<file path="src/rtl/comparator_seq_pkg.sv">
// Shared definitions for the sequential magnitude comparator.
// Holds the FSM state encoding and the bit positions controllers use when
// they pack done/gt/lt/eq into a status word.
package comparator_seq_pkg;

  typedef enum logic {
    ST_IDLE = 1'b0,
    ST_CMP  = 1'b1
  } state_t;

  // Status-word bit positions: {done, gt, lt, eq}
  localparam int FLAG_EQ_BIT   = 0;
  localparam int FLAG_LT_BIT   = 1;
  localparam int FLAG_GT_BIT   = 2;
  localparam int FLAG_DONE_BIT = 3;
  localparam int FLAG_W        = 4;

endpackage : comparator_seq_pkg

</file>
<file path="src/rtl/comparator_slice.sv">
// Purpose: combinational magnitude compare of one CHUNK-bit slice.
// Latency: 0 cycles (pure combinational).
// Backpressure: none; outputs follow inputs.
// Ports: a, b = slice operands; invert_msb = flip both MSBs before comparing
//        (turns a two's-complement top slice into an unsigned compare);
//        gt/lt/eq = a>b, a<b, a==b after the optional MSB flip.
module comparator_slice #(
  parameter int CHUNK = 4
) (
  input  logic [CHUNK-1:0] a,
  input  logic [CHUNK-1:0] b,
  input  logic             invert_msb,
  output logic             gt,
  output logic             lt,
  output logic             eq
);

  logic [CHUNK-1:0] a_m;
  logic [CHUNK-1:0] b_m;

  // Flipping the sign bit of both operands maps signed order onto unsigned order.
  always_comb begin
    a_m            = a;
    b_m            = b;
    a_m[CHUNK-1]   = a[CHUNK-1] ^ invert_msb;
    b_m[CHUNK-1]   = b[CHUNK-1] ^ invert_msb;
  end

  assign gt = (a_m > b_m);
  assign lt = (a_m < b_m);
  assign eq = (a_m == b_m);

endmodule : comparator_slice

</file>
<file path="src/rtl/comparator_seq.sv">
// Purpose: multi-cycle WIDTH-bit magnitude compare, CHUNK bits per cycle, MSB slice first, early exit.
// Latency: done/flags update k+1 edges after start is accepted (k = first differing slice), 1..NCHUNK.
// Backpressure: start is ignored while busy=1; accepted again in the done cycle (no bubble).
// Ports: clk, rst_n (async active-low); start/signed_mode/num1/num2 sampled on acceptance;
//        busy = compare in progress; done = one-cycle result pulse; gto/lto/eqo = registered A>B, A<B, A==B.
module comparator_seq
  import comparator_seq_pkg::*;
#(
  parameter int WIDTH = 16,
  parameter int CHUNK = 4
) (
  input  logic             clk,
  input  logic             rst_n,
  input  logic             start,
  input  logic             signed_mode,
  input  logic [WIDTH-1:0] num1,
  input  logic [WIDTH-1:0] num2,
  output logic             busy,
  output logic             done,
  output logic             gto,
  output logic             lto,
  output logic             eqo
);

  localparam int NCHUNK = WIDTH / CHUNK;
  localparam int IDXW   = (NCHUNK > 1) ? $clog2(NCHUNK) : 1;
  localparam logic [IDXW-1:0] IDX_LAST = IDXW'(NCHUNK - 1);

  state_t            state, state_d;
  logic [IDXW-1:0]   idx, idx_d;
  logic [WIDTH-1:0]  opa, opb;
  logic              smode;
  logic              accept;
  logic              done_d, gt_d, lt_d, eq_d;

  logic [CHUNK-1:0]  sl_a, sl_b;
  logic              sl_gt, sl_lt, sl_eq;

  // Current slice, counted from the top of the latched operands.
  always_comb begin
    sl_a = opa[(WIDTH-1) - CHUNK*int'(idx) -: CHUNK];
    sl_b = opb[(WIDTH-1) - CHUNK*int'(idx) -: CHUNK];
  end

  // Only the top slice carries the sign bit.
  comparator_slice #(
    .CHUNK (CHUNK)
  ) u_slice (
    .a          (sl_a),
    .b          (sl_b),
    .invert_msb (smode && (idx == '0)),
    .gt         (sl_gt),
    .lt         (sl_lt),
    .eq         (sl_eq)
  );

  // Next-state and result logic
  always_comb begin
    state_d = state;
    idx_d   = idx;
    accept  = 1'b0;
    done_d  = 1'b0;
    gt_d    = gto;
    lt_d    = lto;
    eq_d    = eqo;
    case (state)
      ST_IDLE: begin
        if (start) begin
          accept  = 1'b1;
          idx_d   = '0;
          state_d = ST_CMP;
        end
      end
      ST_CMP: begin
        if (!sl_eq) begin
          gt_d    = sl_gt;
          lt_d    = sl_lt;
          eq_d    = 1'b0;
          done_d  = 1'b1;
          state_d = ST_IDLE;
        end else if (idx == IDX_LAST) begin
          gt_d    = 1'b0;
          lt_d    = 1'b0;
          eq_d    = 1'b1;
          done_d  = 1'b1;
          state_d = ST_IDLE;
        end else begin
          idx_d   = idx + IDXW'(1);
        end
      end
      default: state_d = ST_IDLE;
    endcase
  end

  always_ff @(posedge clk or negedge rst_n) begin
    if (!rst_n) begin
      state <= ST_IDLE;
      idx   <= '0;
      opa   <= '0;
      opb   <= '0;
      smode <= 1'b0;
      done  <= 1'b0;
      gto   <= 1'b0;
      lto   <= 1'b0;
      eqo   <= 1'b0;
    end else begin
      state <= state_d;
      idx   <= idx_d;
      done  <= done_d;
      gto   <= gt_d;
      lto   <= lt_d;
      eqo   <= eq_d;
      if (accept) begin
        opa   <= num1;
        opb   <= num2;
        smode <= signed_mode;
      end
    end
  end

  assign busy = (state == ST_CMP);

endmodule : comparator_seq

</file>
<file path="config.mk">
export PLATFORM = ihp-sg13g2
export DESIGN_NAME = comparator_seq
export DESIGN_NICKNAME = d
export VERILOG_FILES = /design/src/rtl/comparator_seq_pkg.sv /design/src/rtl/comparator_slice.sv /design/src/rtl/comparator_seq.sv
export SDC_FILE = /design/constraint.sdc
export NUM_CORES = 1
export LEC_CHECK = 0
export BUFFER_PORTS_ARGS = -buffer_cell sg13g2_buf_1
export CAP_MARGIN = 15
export CORE_MARGIN = 35
export CORE_UTILIZATION = 55
export CTS_BUF_LIST = sg13g2_buf_4 sg13g2_buf_8
export CTS_CLUSTER_SIZE = 8
export DETAILED_ROUTE_END_ITERATION = 7
export PLACE_DENSITY = 0.92
export SLEW_MARGIN = 25
export SYNTH_ARGS = -nofsm -noshare
export SYNTH_HDL_FRONTEND = slang
export SYNTH_SLANG_ARGS = --single-unit
</file>
<file path="constraint.sdc">
create_clock -name clk -period 2 [get_ports clk]
set_input_delay 0.4 -clock clk [delete_from_list [all_inputs] [get_ports clk]]
set_output_delay 0.4 -clock clk [all_outputs]
set_load 0.03 [all_outputs]
</file>
==> flow_summary.yaml, run 1 <==
synth:
  ys_ff_latch: 40
  yosys_warnings: 1
  netlist_area_um2: 3364
  syn-instance-count: 129
  synth.most_common_cell: "dfrbpq_1"
  synth-main-ff-cell: "dfrbpq_1"
  netlist.area_leader.share_pct: 58.25
  synth_cell_types: 23
  synthTopCellsByArea: "dfrbpq_1, mux2_1, mux4_1"
  ys_seq_area_share_pct: 58.25
  syn_avg_cell_area_um2: 26.08
  ys_top_cells_by_count: "dfrbpq_1, mux2_1, mux4_1"
  syn_nets: 165
  netlist.top_cell.by_area: "dfrbpq_1"
worst_setup_path:
  r2r_slack_ns: 0.31
  crit_fanout: 8
  r2r_end: "idx[0]$_DFFE_PN0P_"
  cp.required_ns: 2.11
  worstReg2RegStart: "idx[0]$_DFFE_PN0P_"
  critPathArrivalTime_ns: 1.80
  critPathCaptureType: "flip-flop"
  worstSetupPathType: "flip-flop to flip-flop"
  setup.worst_path.start_class: "flip-flop"
  reg2reg_depth: 7
sta:
  slew_viol_final: 0
  setup_tns_ns: 0
  fin_crit_ns: 1.693
  fin_crit_sh_pct: 84.67
  setup_viol: 0
  rsz0062_at_grt: "no"
  skew_ns: 0.004117
  slew_headroom_pct: 84.44
  drv_fanout: 0
  tightest_slew_ns: 0.3900
  max_freq_mhz: 590.5
  hold_violations: 0
clock_network:
  clk_pin_slew_worst_paths_ns: 0.04
  worstSkewPairLatency_ns: 0.22
  cts_setup_buffers: 0
  cts_sinks: 40
  cts_root_buffer: "buf_4"
  hold_buffers: 0
  cts_tree: "built"
  cts-resized-gates: 0
  clock_path_buffers: 2
  cts_made_buffers: 9
  htreeDepth: 3
worst_hold_path:
  holdPathStages: 2
  holdPathEnd: "eqo$_DFFE_PN0P_"
  min_from: "eqo$_DFFE_PN0P_"
  holdCritPathClass: "flip-flop to flip-flop"
layout:
  drive_above_1_share_pct: 8.108
  layout-area-overhead-vs-synth_pct: 12.62
  final_cells: 185
  final_nets: 223
  final_area_um2: 3788
  antenna_cells: 0
detailed_routing:
  wl_per_cell_um: 31.62
  viasPerCell: 6.000
  drc: 0
  drt_iter0_drc: 58
  drt-total-wl_mm: 5.850
  vias: 1110
  drtAntennaViolNets: 0
  dr.pass1.iters: 4
die:
  coreArea_um2: 5585
  tapCellCount: 0
  die_h_um: 148.2
  rows: 19
  dieArea_um2: 21960
  io_pins: 41
  fp.dieW_um: 148.2
  initial_core_util_pct: 60.23
power:
  p_leak_nw: 136.9
  ir_drop_uv: 7264
  p_per_area_nw_per_um2: 685.8
grt:
  grt-ovfl-total: 0
  grt_pass1_wl_mm: 8.798
  grt_start_max_net_pins: 9
  grt_use_total_pct: 3.717
  antenna_found_initial: 0
  grt_pass1_vias: 1236
placement:
  hpwlAfterDp_mm: 4.936
  io_buffers: 40
  placed_cell_area_um2: 3658
  dp_cells: 176
  gp_congestion: 0.5069
flow_run:
  maxCapViolations: 0
status:
  status: "complete, no violations"
-- per-layer routing --
metal   up-vias  wire length, um  global-route usage [%]  share of wire (%)
Metal5        -                0                       0                  0
Metal4        0               26                       0               0.44
Metal3        9             2470                   5.715                 42
Metal2      483             3353                   9.550                 57
Metal1      618                -                       -                  -
-- cells in the final DEF (no fill, tap or decap), drive strengths merged --
cell | Yosys | final
buf | 6 | 62
dfrbpq | 40 | 40
mux2 | 33 | 33
mux4 | 8 | 8
nor2 | 5 | 5
xnor2 | 4 | 4
nand3 | 4 | 4
nand2 | 4 | 4
a21oi | 4 | 4
o21ai | 4 | 4
inv | 3 | 3
nor2b | 3 | 3
nand2b | 3 | 3
nor3 | 3 | 3
nand3b | 2 | 2
and2 | 1 | 1
nand4 | 1 | 1
or2 | 1 | 1
-- cell families (layout without fill, tap and decap cells) --
kind of cell	count (synthesis)	after routing	synth area share (%)
simple gates	27	27	7.551
compound gates	8	8	2.157
buf+inv	9	65	3.452
mux	41	41	26.86
flops	40	40	58.25
xor+xnor	4	4	1.726
-- layout make-up --
cell class / instances / area [um^2]
sequential: 40 / 1960
fill: 244 / 1796
multi-input combinational: 80 / 1288
timing repair buffer: 53 / 393.7
clock buffer: 9 / 130.6
inverter: 3 / 16.33
-- worst max-delay path, cell delays in order (launching register included) --
cell and delay [ns]:
dfrbpq_1 0.32, buf_1 0.24, mux4_1 0.31, xnor2_1 0.10, nand4_1 0.26, nor3_2 0.17
or2_2 0.13, o21ai_1 0.05
-- worst max-delay path by stage --
stage	start	to	slack (ns)
after floorplan	idx[0]$_DFFE_PN0P_	idx[0]$_DFFE_PN0P_	0.68
after CTS	idx[0]$_DFFE_PN0P_	idx[0]$_DFFE_PN0P_	0.31
after global routing	idx[0]$_DFFE_PN0P_	idx[0]$_DFFE_PN0P_	0.19
after detailed placement	idx[0]$_DFFE_PN0P_	idx[0]$_DFFE_PN0P_	0.32
final	idx[0]$_DFFE_PN0P_	idx[0]$_DFFE_PN0P_	0.31
after global placement	idx[0]$_DFFE_PN0P_	idx[0]$_DFFE_PN0P_	0.40
-- power by group --
part / switching, mW / internal (mW) / total (mW)
clock: 0.164 / 0.165 / 0.328
combinational: 0.301 / 0.408 / 0.709
sequential: 0.118 / 1.44 / 1.56
total: 0.583 / 2.02 / 2.60
-- state kept, by name (all words and copies together) (netlist names) --
name / cells
idx: 2
busy: 1
smode: 1
done: 1
eqo: 1
lto: 1
gto: 1
opb: 16
opa: 16
-- metrics by stage --
stage	setup WS [ns]	util, %	hold slack [ns]	power, mW
2_1_floorplan	0.6776	-	0.2791	2.150
3_3_place_gp	0.3954	65.50	0.2759	2.249
6_report	0.3066	67.84	0.2984	2.598
3_5_place_dp	0.3219	65.50	0.2869	2.287
5_1_grt	0.1935	67.84	0.3125	2.712
4_1_cts	0.3095	67.84	0.2994	2.615
Power figures use the tool's default switching activity.
==> inputs of run 2 (changes only) <==
--- a/config.mk
+++ b/config.mk
@@ -5,6 +5,7 @@
 export SDC_FILE = /design/constraint.sdc
 export NUM_CORES = 1
 export LEC_CHECK = 0
+export ABC_AREA = 1
 export BUFFER_PORTS_ARGS = -buffer_cell sg13g2_buf_1
 export CAP_MARGIN = 15
 export CORE_MARGIN = 35
@@ -12,7 +13,7 @@
 export CTS_BUF_LIST = sg13g2_buf_4 sg13g2_buf_8
 export CTS_CLUSTER_SIZE = 8
 export DETAILED_ROUTE_END_ITERATION = 7
-export PLACE_DENSITY = 0.92
+export PLACE_DENSITY = 0.91
 export SLEW_MARGIN = 25
 export SYNTH_ARGS = -nofsm -noshare
 export SYNTH_HDL_FRONTEND = slang
==> constraint.sdc (replaced) <==
create_clock -name clk -period 1.7 [get_ports clk]
set_input_delay 0.34 -clock clk [delete_from_list [all_inputs] [get_ports clk]]
set_output_delay 0.34 -clock clk [all_outputs]
set_load 0.03 [all_outputs]
==> run 2 against run 1 <==
Effect of this change:
- non-clock buffer count grew 4
- utilization is 2.0 points lower
- clock skew increased by 0.0018 ns
- sequential power increased by 29%
- clock power increased by 16%
- sequential share of layout area shrank 3.5 points
- register-to-register slack got worse by 0.096 ns
- synthesized cell count rose by 51%
- die area grew 5.0%
- worst hold slack lost 0.011 ns
- total power grew 43%
- largest cell class unchanged
- largest power group unchanged
==> flow_summary.yaml, run 2 <==
grt:
  grt-ovfl-total: 0
  use_metal3_pct: 6.115
  grt_pass1_wl_mm: 9.720
  grt_start_max_net_pins: 9
  use_metal4_pct: 0
  antenna_found_initial: 0
  grt_pass1_vias: 1431
  grt-busiest-layer: "Metal2"
  grt_use_total_pct: 3.885
  metal2_usage_pct: 9.806
sta:
  tightest_slew_ns: 0.2329
  max_freq_mhz: 671.3
  rsz0062_at_grt: "no"
  slew_headroom_pct: 90.71
  hold_violations: 0
  fin_crit_sh_pct: 87.62
  layout_setup_ws_ns: 0.2104
  drv_fanout: 0
  setup_tns_ns: 0
  fin_crit_ns: 1.490
  skew_ns: 0.005877
  setup_viol: 0
  slew_viol_final: 0
layout:
  final_cell_mix: "buf_1, dfrbpq_1, nand2_1"
  layout-area-overhead-vs-synth_pct: 10.29
  nFillCells: 312
  layout_commonest_cell: "buf_1"
  drive_above_1_share_pct: 11.07
  antenna_cells: 0
  final_nets: 291
  reg.largest.list: "opa: 16 flops, opb: 16 flops, idx: 2 flops"
synth:
  synth_cell_types: 22
  netlist_area_um2: 3685
  synthTopCellsByArea: "dfrbpq_1, mux2_1, nand2_1"
  synth.most_common_cell: "dfrbpq_1"
  yosys_warnings: 1
  netlist.area_leader.share_pct: 53.18
  synth-main-ff-cell: "dfrbpq_1"
  syn_avg_cell_area_um2: 18.90
  ys_top_cells_by_count: "dfrbpq_1, nand2_1, mux2_1, nand3_1, nor2_1"
  syn_nets: 231
  ys_ff_latch: 40
  netlist.top_cell.by_area: "dfrbpq_1"
  syn-instance-count: 195
  ys_seq_area_share_pct: 53.18
worst_hold_path:
  min_from: "num2[13]"
  holdPathEnd: "opb[13]$_DFFE_PN0P_"
  holdPathStages: 3
  holdCritPathClass: "input port to flip-flop"
clock_network:
  cts_setup_buffers: 0
  htreeDepth: 3
  cts_sinks: 40
  clk_pin_slew_worst_paths_ns: 0.04
  hold_buffers: 0
  clock_path_buffers: 2
  cts_made_buffers: 9
  cts_root_buffer: "buf_4"
  cts-resized-gates: 0
  worstSkewPairLatency_ns: 0.23
  cts_tree: "built"
power:
  finalPower_mw: 3.707
  p_leak_nw: 152.7
  ir_drop_uv: 10170
  p_per_area_nw_per_um2: 912.0
detailed_routing:
  drt-total-wl_mm: 6.485
  drc: 0
  viasPerCell: 5.731
  vias: 1450
  dr.pass1.iters: 4
  drtAntennaViolNets: 0
  wl_per_cell_um: 25.63
  drt_iter0_drc: 69
die:
  rows: 20
  dieArea_um2: 23060
  initial_core_util_pct: 59.74
  die_h_um: 151.9
  fp.dieW_um: 151.9
  coreArea_um2: 6169
  tapCellCount: 0
  io_pins: 41
placement:
  io_buffers: 40
  hpwlAfterDp_mm: 5.456
  gp_congestion: 0.5094
  pre_cts_slack_ns: 0.2648
worst_setup_path:
  r2r_slack_ns: 0.21
  worstSetupPathType: "flip-flop to flip-flop"
  worstReg2RegStart: "idx[1]$_DFFE_PN0P_"
  crit_fanout: 8
  reg2reg_depth: 11
  critPathCaptureType: "flip-flop"
  cp.required_ns: 1.80
  critPathArrivalTime_ns: 1.59
  r2r_end: "idx[0]$_DFFE_PN0P_"
  setup.worst_path.start_class: "flip-flop"
status:
  status: "complete, no violations"
flow_run:
  maxCapViolations: 0
## run 2: stage by stage
step                      hold slack, ns  cell area, um^2  cells  utilization (%)
final                             0.2877             4064    253            65.88
after global routing              0.2746             4064    253            65.88
after CTS                         0.2776             4064    253            65.88
after detailed placement          0.2807             3934    244            63.76
after global placement            0.2747             3934    244            63.76
after floorplan                   0.2691             3685    195                -
## run 2: cells by family (layout without fill, tap and decap cells)
kind of cell | Yosys count | count (layout) | share of synthesized area (%)
AOI/OAI and AO/OA | 6 | 6 | 1.477
xor gates and xnor gates | 4 | 4 | 1.576
DFF | 40 | 40 | 53.18
muxes | 30 | 30 | 14.77
buffers and inverters | 17 | 75 | 6.450
and+or+nand+nor | 98 | 98 | 22.55
## run 2: cell type report
cell class                 count  area [um^2]  share of cell area, %
multi-input combinational    138         1488                  36.61
inverter                       9        68.95                  1.696
sequential                    40         1960                  48.21
timing repair buffer          57        417.3                  10.27
clock buffer                   9        130.6                  3.214
## run 2: worst max path at each step
stage	slack, ns	from	endpoint
after detailed placement	0.26	idx[1]$_DFFE_PN0P_	idx[0]$_DFFE_PN0P_
after global placement	0.29	idx[1]$_DFFE_PN0P_	idx[0]$_DFFE_PN0P_
after global routing	0.08	idx[1]$_DFFE_PN0P_	idx[0]$_DFFE_PN0P_
after floorplan	0.59	idx[1]$_DFFE_PN0P_	idx[1]$_DFFE_PN0P_
final	0.21	idx[1]$_DFFE_PN0P_	idx[0]$_DFFE_PN0P_
after CTS	0.24	idx[1]$_DFFE_PN0P_	idx[0]$_DFFE_PN0P_
## run 2: critical path, cell delays in order, from the launching register on
cell	delay, ns
dfrbpq_1	0.30
buf_1	0.22
nand2_2	0.12
nor2b_1	0.08
nor2_1	0.05
nand2_1	0.06
nor2_1	0.06
nor3_2	0.12
nand3_1	0.17
nand2_2	0.07
nand2_1	0.06
nand2_1	0.06
## run 2: power by group
group | internal, mW | switching (mW)
Clock | 0.193 | 0.186
Sequential | 1.85 | 0.174
Combinational | 0.601 | 0.702
Total | 2.64 | 1.06
## run 2: metal layers
metal	vias up	wire, um
Metal5	-	0
Metal4	0	231
Metal3	50	2862
Metal2	606	3391
Metal1	794	-
==> inputs of run 3 (changes only) <==
==> constraint.sdc (replaced) <==
create_clock -name clk -period 1.85 [get_ports clk]
set_input_delay 0.37 -clock clk [delete_from_list [all_inputs] [get_ports clk]]
set_output_delay 0.37 -clock clk [all_outputs]
set_load 0.03 [all_outputs]
==> run 3 against run 2 <==
Effect of this change:
- die area unchanged
- critical path depth increased by 1
- design area about the same
- maximum frequency decreased by 2.4%
- worst hold slack improved by 0.0016 ns
- via count decreased by 1.3%
- setup slack improved by 0.11 ns
- clock skew about the same
- clock-buffer cell count unchanged
- sequential power decreased by 8%
- routed wire length decreased by 1.1%
==> flow_summary.yaml, run 3 (synthesis gave the netlist of run 2 again) <==
status:
  status: "complete, no violations"
clock_network:
  hold_buffers: 0
  cts_root_buffer: "buf_4"
  worstSkewPairLatency_ns: 0.22
  clock_path_buffers: 2
  htreeDepth: 3
  cts_setup_buffers: 0
  clk_pin_slew_worst_paths_ns: 0.04
  cts_made_buffers: 9
  cts_sinks: 40
  cts_tree: "built"
  cts-resized-gates: 0
worst_setup_path:
  r2r_slack_ns: 0.32
  crit_fanout: 8
  r2r_end: "idx[0]$_DFFE_PN0P_"
  setup.worst_path.start_class: "flip-flop"
  reg2reg_depth: 12
  worstSetupPathType: "flip-flop to flip-flop"
  critPathLaunch: "idx[0]$_DFFE_PN0P_"
  critPathCaptureType: "flip-flop"
  cp.required_ns: 1.96
  critPathArrivalTime_ns: 1.63
  worstReg2RegStart: "idx[0]$_DFFE_PN0P_"
detailed_routing:
  drc: 0
  wl_metal2_mm: 3.272
  viasPerCell: 5.634
  wl_per_cell_um: 25.26
  drtAntennaViolNets: 0
  dr_wl_metal4_um: 186
  vias: 1431
  metal3_length_mm: 2.956
  drt-total-wl_mm: 6.415
  drt_iter0_drc: 40
  dr.pass1.iters: 4
layout:
  regArea_um2: 1960
  nFillCells: 314
  layout-area-overhead-vs-synth_pct: 10.39
  reg.largest.list: "opa: 16 flops, opb: 16 flops, idx: 2 flops"
  final_cell_mix: "buf_1, dfrbpq_1, nand2_1"
  layout_commonest_cell: "buf_1"
  final_nets: 292
  multi_input_area_um2: 1488
  antenna_cells: 0
  drive_above_1_share_pct: 10.24
  final_area_um2: 4068
die:
  coreArea_um2: 6169
  rows: 20
  initial_core_util_pct: 59.74
  io_pins: 41
  tapCellCount: 0
  fp.dieW_um: 151.9
  dieArea_um2: 23060
  die_h_um: 151.9
placement:
  io_buffers: 40
  gp_congestion: 0.5111
  placed_cell_area_um2: 3937
  pre_cts_slack_ns: 0.3944
  hpwlAfterDp_mm: 5.305
grt:
  grt-ovfl-total: 0
  grt_pass1_wl_mm: 9.417
  grt_start_max_net_pins: 9
  grt_use_total_pct: 3.802
  grt_pass1_vias: 1398
  antenna_found_initial: 0
sta:
  skew_ns: 0.005734
  rsz0062_at_grt: "no"
  layout_setup_ws_ns: 0.3244
  fin_crit_sh_pct: 82.46
  setup_tns_ns: 0
  hold_violations: 0
  slew_headroom_pct: 91.08
  fin_hold_ws_ns: 0.2892
  slew_viol_final: 0
  tightest_slew_ns: 0.2237
  drv_fanout: 0
  max_freq_mhz: 655.5
  setup_viol: 0
  fin_crit_ns: 1.526
flow_run:
  maxCapViolations: 0
power:
  p_leak_nw: 150.6
  p_per_area_nw_per_um2: 836.9
  ir_drop_uv: 6520
  finalPower_mw: 3.405
worst_hold_path:
  holdCritPathClass: "flip-flop to flip-flop"
  min_from: "eqo$_DFFE_PN0P_"
  holdPathStages: 2
  holdPathEnd: "eqo$_DFFE_PN0P_"
[run 3: how the worst max path moves through the flow]
stage,to,slack (ns),cells after the start
2_1_floorplan,idx[1]$_DFFE_PN0P_,0.74,12
3_3_place_gp,idx[0]$_DFFE_PN0P_,0.47,12
3_5_place_dp,idx[0]$_DFFE_PN0P_,0.39,12
4_1_cts,idx[0]$_DFFE_PN0P_,0.37,12
5_1_grt,idx[0]$_DFFE_PN0P_,0.22,12
6_report,idx[0]$_DFFE_PN0P_,0.32,12
[run 3: stage by stage]
step	cells	util, %
final	254	65.94
after global routing	254	65.94
after CTS	254	65.94
after detailed placement	245	63.82
after global placement	245	63.82
after floorplan	195	-
[run 3: report_power, final]
group / switching (mW) / internal (mW)
Sequential: 0.156 / 1.70
Clock: 0.171 / 0.178
Combinational: 0.648 / 0.552
Total: 0.975 / 2.43
[run 3: worst max-delay path, cell delays in order, from the launching register on]
cell      delay (ns)
dfrbpq_1        0.29
buf_1           0.20
buf_1           0.13
nand2_2         0.08
nor2b_1         0.07
nor2_1          0.05
nand2_1         0.06
nor2_1          0.05
nor3_2          0.13
nand3_1         0.17
nand2_2         0.07
nand2_1         0.06
nand2_1         0.04
[run 3: cell type report]
class | count | share of cell area (%)
timing repair buffer | 58 | 10.35
multi-input combinational | 138 | 36.57
clock buffer | 9 | 3.211
inverter | 9 | 1.695
sequential | 40 | 48.17
[run 3: per-layer routing]
| layer | GRT usage [%] | vias to the layer above | part of all wire [%] |
|---|---|---|---|
| Metal1 | - | 800 | - |
| Metal2 | 9.021 | 601 | 51 |
| Metal3 | 6.323 | 30 | 46 |
| Metal4 | 0.1494 | 0 | 2.9 |
| Metal5 | 0 | - | 0 |
